## config.mk

```make
export PLATFORM = asap7
export DESIGN_NAME = id_ex_stage
export DESIGN_NICKNAME = d
export VERILOG_FILES = /design/src/rtl/id_ex_stage.sv
export SDC_FILE = /design/constraint.sdc
export NUM_CORES = 1
export LEC_CHECK = 0
export BUFFER_PORTS_ARGS = -buffer_cell BUFx2_ASAP7_75t_R
export CAP_MARGIN = 5
export CORE_AREA = 1 1 16.9 17.1
export CORNER = TC
export DETAILED_ROUTE_END_ITERATION = 6
export DIE_AREA = 0 0 17.9 18.1
export PLACE_DENSITY = 0.69
export RECOVER_POWER = 50
export SKIP_LAST_GASP = 1
export SLEW_MARGIN = 30
export SYNTH_ARGS = -nofsm -noshare
export SYNTH_HDL_FRONTEND = slang
export SYNTH_SLANG_ARGS = --single-unit
```

## constraint.sdc

```tcl
# times in ps, capacitances in fF
create_clock -name iCLK -period 285 [get_ports iCLK]
set_input_delay 42.75 -clock iCLK [delete_from_list [all_inputs] [get_ports iCLK]]
set_output_delay 42.75 -clock iCLK [all_outputs]
set_load 10 [all_outputs]
```

## src/rtl/id_ex_stage.sv

```systemverilog
// ============================================================================
// Module   : id_ex_stage
// Purpose  : ID/EX pipeline register with EX/MEM and MEM/WB operand
//            forwarding, load-use stall detection and flush.
//            Optional perf counters enabled by `define ID_EX_PERF_CNT_EN.
// Revision : 1.0 - initial release
// ============================================================================
`default_nettype none

module id_ex_stage #(
    parameter int          XLEN   = 32,
    parameter logic [31:0] NOP_IR = 32'h00000013
) (
    input  logic            iCLK,
    input  logic            iRST_N,
    input  logic            iVALID,
    output logic            oREADY,
    input  logic [31:0]     iIR,
    input  logic [XLEN-1:0] iRS1_DATA,
    input  logic [XLEN-1:0] iRS2_DATA,
    input  logic            iFLUSH,
    input  logic            iEXM_WE,
    input  logic            iEXM_LOAD,
    input  logic [4:0]      iEXM_RD,
    input  logic [XLEN-1:0] iEXM_DATA,
    input  logic            iMWB_WE,
    input  logic [4:0]      iMWB_RD,
    input  logic [XLEN-1:0] iMWB_DATA,
    output logic            oVALID,
    input  logic            iREADY,
    output logic [31:0]     oIR,
    output logic [XLEN-1:0] oALU_IN1,
    output logic [XLEN-1:0] oALU_IN2,
    output logic [31:0]     oSTALL_CNT,
    output logic [31:0]     oISSUE_CNT
);

    logic            r_valid;
    logic [31:0]     r_ir;
    logic [XLEN-1:0] r_aluIn1;
    logic [XLEN-1:0] r_aluIn2;

    logic [4:0]      w_rs1;
    logic [4:0]      w_rs2;
    logic [XLEN-1:0] w_fwd1;
    logic [XLEN-1:0] w_fwd2;
    logic            w_hazard;
    logic            w_ready;
    logic            w_capture;
    logic            w_drain;

    assign w_rs1 = iIR[19:15];
    assign w_rs2 = iIR[24:20];

    // x0 reads as zero; the youngest producer (EX/MEM) wins over MEM/WB.
    function automatic logic [XLEN-1:0] fwdSel(input logic [4:0]      rs,
                                               input logic [XLEN-1:0] rfData);
        logic [XLEN-1:0] sel;
        sel = rfData;
        if (rs == 5'd0)
            sel = '0;
        else if (iEXM_WE && (iEXM_RD == rs))
            sel = iEXM_DATA;
        else if (iMWB_WE && (iMWB_RD == rs))
            sel = iMWB_DATA;
        return sel;
    endfunction

    always_comb begin
        w_fwd1 = fwdSel(w_rs1, iRS1_DATA);
        w_fwd2 = fwdSel(w_rs2, iRS2_DATA);
    end

    assign w_hazard  = iVALID & iEXM_LOAD & iEXM_WE & (iEXM_RD != 5'd0) &
                       ((iEXM_RD == w_rs1) | (iEXM_RD == w_rs2));
    assign w_ready   = (~r_valid | iREADY) & ~w_hazard;
    assign w_capture = iVALID & w_ready & ~iFLUSH;
    assign w_drain   = r_valid & iREADY;

    always_ff @(posedge iCLK or negedge iRST_N) begin
        if (!iRST_N) begin
            r_valid  <= 1'b0;
            r_ir     <= NOP_IR;
            r_aluIn1 <= '0;
            r_aluIn2 <= '0;
        end else if (iFLUSH) begin
            r_valid  <= 1'b0;
            r_ir     <= NOP_IR;
        end else if (w_capture) begin
            r_valid  <= 1'b1;
            r_ir     <= iIR;
            r_aluIn1 <= w_fwd1;
            r_aluIn2 <= w_fwd2;
        end else if (w_drain) begin
            r_valid  <= 1'b0;
            r_ir     <= NOP_IR;
        end
    end

`ifdef ID_EX_PERF_CNT_EN
    logic [31:0] r_stallCnt;
    logic [31:0] r_issueCnt;

    // Flush deliberately leaves the counters alone; only reset clears them.
    always_ff @(posedge iCLK or negedge iRST_N) begin
        if (!iRST_N) begin
            r_stallCnt <= 32'd0;
            r_issueCnt <= 32'd0;
        end else begin
            if (w_hazard)
                r_stallCnt <= r_stallCnt + 32'd1;
            if (w_drain)
                r_issueCnt <= r_issueCnt + 32'd1;
        end
    end

    assign oSTALL_CNT = r_stallCnt;
    assign oISSUE_CNT = r_issueCnt;
`else
    assign oSTALL_CNT = 32'd0;
    assign oISSUE_CNT = 32'd0;
`endif

    assign oREADY   = w_ready;
    assign oVALID   = r_valid;
    assign oIR      = r_ir;
    assign oALU_IN1 = r_aluIn1;
    assign oALU_IN2 = r_aluIn2;

endmodule

`default_nettype wire
```

==> results.cfg <==
[status]
status = finished, final reports clean

[yosys]
synthCells = 808
synth-seq-area-share_pct = 36.9
avgSynthCellArea_um2 = 0.123
synth_ff_type = DFFASRHQNx1
synth.ff_latch_count = 97
synthTopCellsByCount = INVx1, BUFx2, DFFASRHQNx1
syn-cell-area_um2 = 99.6
yosysTopAreaCell = DFFASRHQNx1
ys_async_sr_fraction_pct = 100
netlist_top_cells_area = DFFASRHQNx1, AO221x1, BUFx2
ys_types = 34
ys_warn_count = 1
synth.most_common_cell = INVx1
post-synth-top-area-fraction_pct = 36.9

[power_and_ir_drop]
p_total_mw = 1.30
p_leak_nw = 93.7
p_per_area_mw_per_mm2 = 10000
peakVddDrop_v = 0.00396

[place]
place_congestion = 0.552
placed_area_um2 = 127
dpl_worst_slack_ps = -22.5
portBuffers = 275
dp_hpwl_um = 2360

[worst_setup_path]
cpPeakStageDelay_ps = 44
r2r_cells = 4
crit_type = input port to output port
cp.arrival_ps = 238
critPathMaxFanout = 4
rr_endpoint = oALU_IN1[12]
critPathCaptureType = output port
cpMaxStageDelayCell = OR5x1
worstPathRequired_ps = 242
cp_cell_sequence = BUFx2, XOR2x2, OR5x1, OA31x2, BUFx3, OA22x2, BUFx6f
rrSetupSlack_ps = 30
timing.rr.start = oVALID
critical_path.startpoint_type = input port

[drt]
m4WireLength_um = 459
routedWlPerCell_um = 2.41
drtIter0Drc = 349
m3WireLength_um = 1440
viasPerCell = 7.15
drtAntennaViolNets = 0
m2_length_um = 1050
vias = 9372
drc_errors = 0
firstDrtPassIters = 4
wirelength_um = 3160

[cells_and_area]
register_area_um2 = 36.8
n_fill_cell = 1447
multi_input_area_um2 = 44.9
final_util_pct = 51.4
num_antenna_cells = 0
area_delta_synth_final_pct = 30.1
stdcell_area_um2 = 130
layout-drive-gt1-share_pct = 42.8
layout.nets = 1365

[clocking]
htreeDepth = 3
insertion_delay_ps = 66
cts.reportedPaths.clkPinSlew_ps = 30
clock_sinks = 97
cts_buffers = 9
cts_tree = built
clockBufferDepth = 2
root_buffer = BUFx4

[sta]
worst_slack_ps = 4.15
worst_clock_skew_ps = 4.67
rsz0062_at_grt = no
setup_violations = 0
layout_min_cycle_time_ps = 281
relSlewSlack_pct = 27.0
period_share_pct = 98.5
max_freq_mhz = 3560
finalHoldViolCount = 0
setup_tns_ps = 0
final_max_slew_viol_count = 0
tightest_slew_ps = 234

[floorplanning]
ioPinCount = 340
start_util_pct = 39.5
dieHeight_um = 18.1
dieArea_um2 = 324
die_width_um = 17.9
fp.coreArea_um2 = 252
num_rows = 59

[hold_path]
min-delay-path-class = input port to flop
hp-start = iIR[4]
holdPathEnd = oIR[4]
holdPathStages = 4

[job]
maxCapViolations = 0

[global_routing]
grt_max_degree = 74
grtUsageTotal_pct = 11.3
grt_pass1_vias = 8606
grt_pass1_wl_um = 4630
overflow = 0
-- per-layer routing --
metal	vias to the layer above	global-route usage [%]	share of wire, %
M1	3351	-	-
M2	4865	24.7	33
M3	932	22.1	46
M4	224	4.67	15
M5	0	4.32	6.6
M6	0	0	0
M7	-	0	0
-- per-stage QoR --
stage               std cells  hold slack, ps
finish                   1310            7.42
global route             1310            2.04
CTS                      1310            4.77
detailed placement       1287            52.5
global placement         1287            52.5
floorplan                 967            16.1
-- worst max path at each step --
stage                from      endpoint  depth (start not counted)  slack, ps
6_report       iEXM_RD[0]        oREADY                          7          4
5_1_grt        iEXM_RD[0]        oREADY                          7        0.8
4_1_cts        iEXM_RD[0]        oREADY                          7          1
3_5_place_dp   iEXM_RD[0]  oALU_IN2[14]                          7        -23
3_3_place_gp   iEXM_RD[0]  oALU_IN2[15]                          7        -18
2_1_floorplan  iEXM_RD[4]        oREADY                          5         12
-- state kept, by name, summed over array words and instances, names as in the netlist --
register  count
oIR          32
oVALID        1
oALU_IN2     32
oALU_IN1     32
-- where the power goes --
part           internal (mW)  switching, mW  total (mW)
logic                  0.203          0.449       0.652
clock network          0.106          0.146       0.252
registers              0.378         0.0165       0.395
-- repair_timing --
action | in CTS | in global routing
endpoints found under the setup margin | 1 | 1
pin swaps | 0 | 0
resized for setup | 2 | 2
endpoints found under the hold margin | 22 | 0
hold buffers | 6 | 0
setup buffers | 1 | 0
-- placed cells by master (no fill, tap or decap), types with 2 or more instances in the layout --
cell	count
BUFx2	283
INVx1	174
DFFASRHQNx1	97
TIEHIx1	97
AO221x1	66
AO32x1	64
TIELOx1	64
AND2x2	58
BUFx3	36
OA211x2	35
OA21x2	34
OR3x1	34
AND3x1	33
AO21x1	28
BUFx6f	21
XOR2x2	13
BUFx4	9
AND4x1	7
XNOR2x2	6
AOI21x1	4
BUFx10	4
OR5x1	3
OR4x1	2
NAND2x1	2
-- final cells by class --
| cell class | instances | share of cell area [%] |
|---|---|---|
| Clock inverter | 4 | 0.450 |
| Tie cell | 161 | 5.44 |
| Timing Repair Buffer | 343 | 21.4 |
| Inverter | 174 | 5.87 |
| Multi-Input combinational cell | 401 | 34.7 |
| Sequential cell | 97 | 28.4 |
| Tap cell | 118 | 2.66 |
| Clock buffer | 12 | 1.16 |
-- critical path: cells and delay by family --
| kind | cells | cell delay (ps) |
|---|---|---|
| xor+xnor | 1 | 28 |
| buf+inv | 3 | 63 |
| compound gates | 2 | 58 |
| simple gates | 1 | 44 |
-- cells by family (layout without fill, tap and decap cells) --
kind of cell	Yosys count	in the layout	synth area share, %
buffers and inverters	308	533	17.9
AO/OA/AOI/OAI	237	237	28.8
AND/OR/NAND/NOR	144	144	13.0
flip-flops	97	97	36.9
XOR/XNOR	20	20	3.24
other	2	161	0.0879
Power figures use the tool's default switching activity.
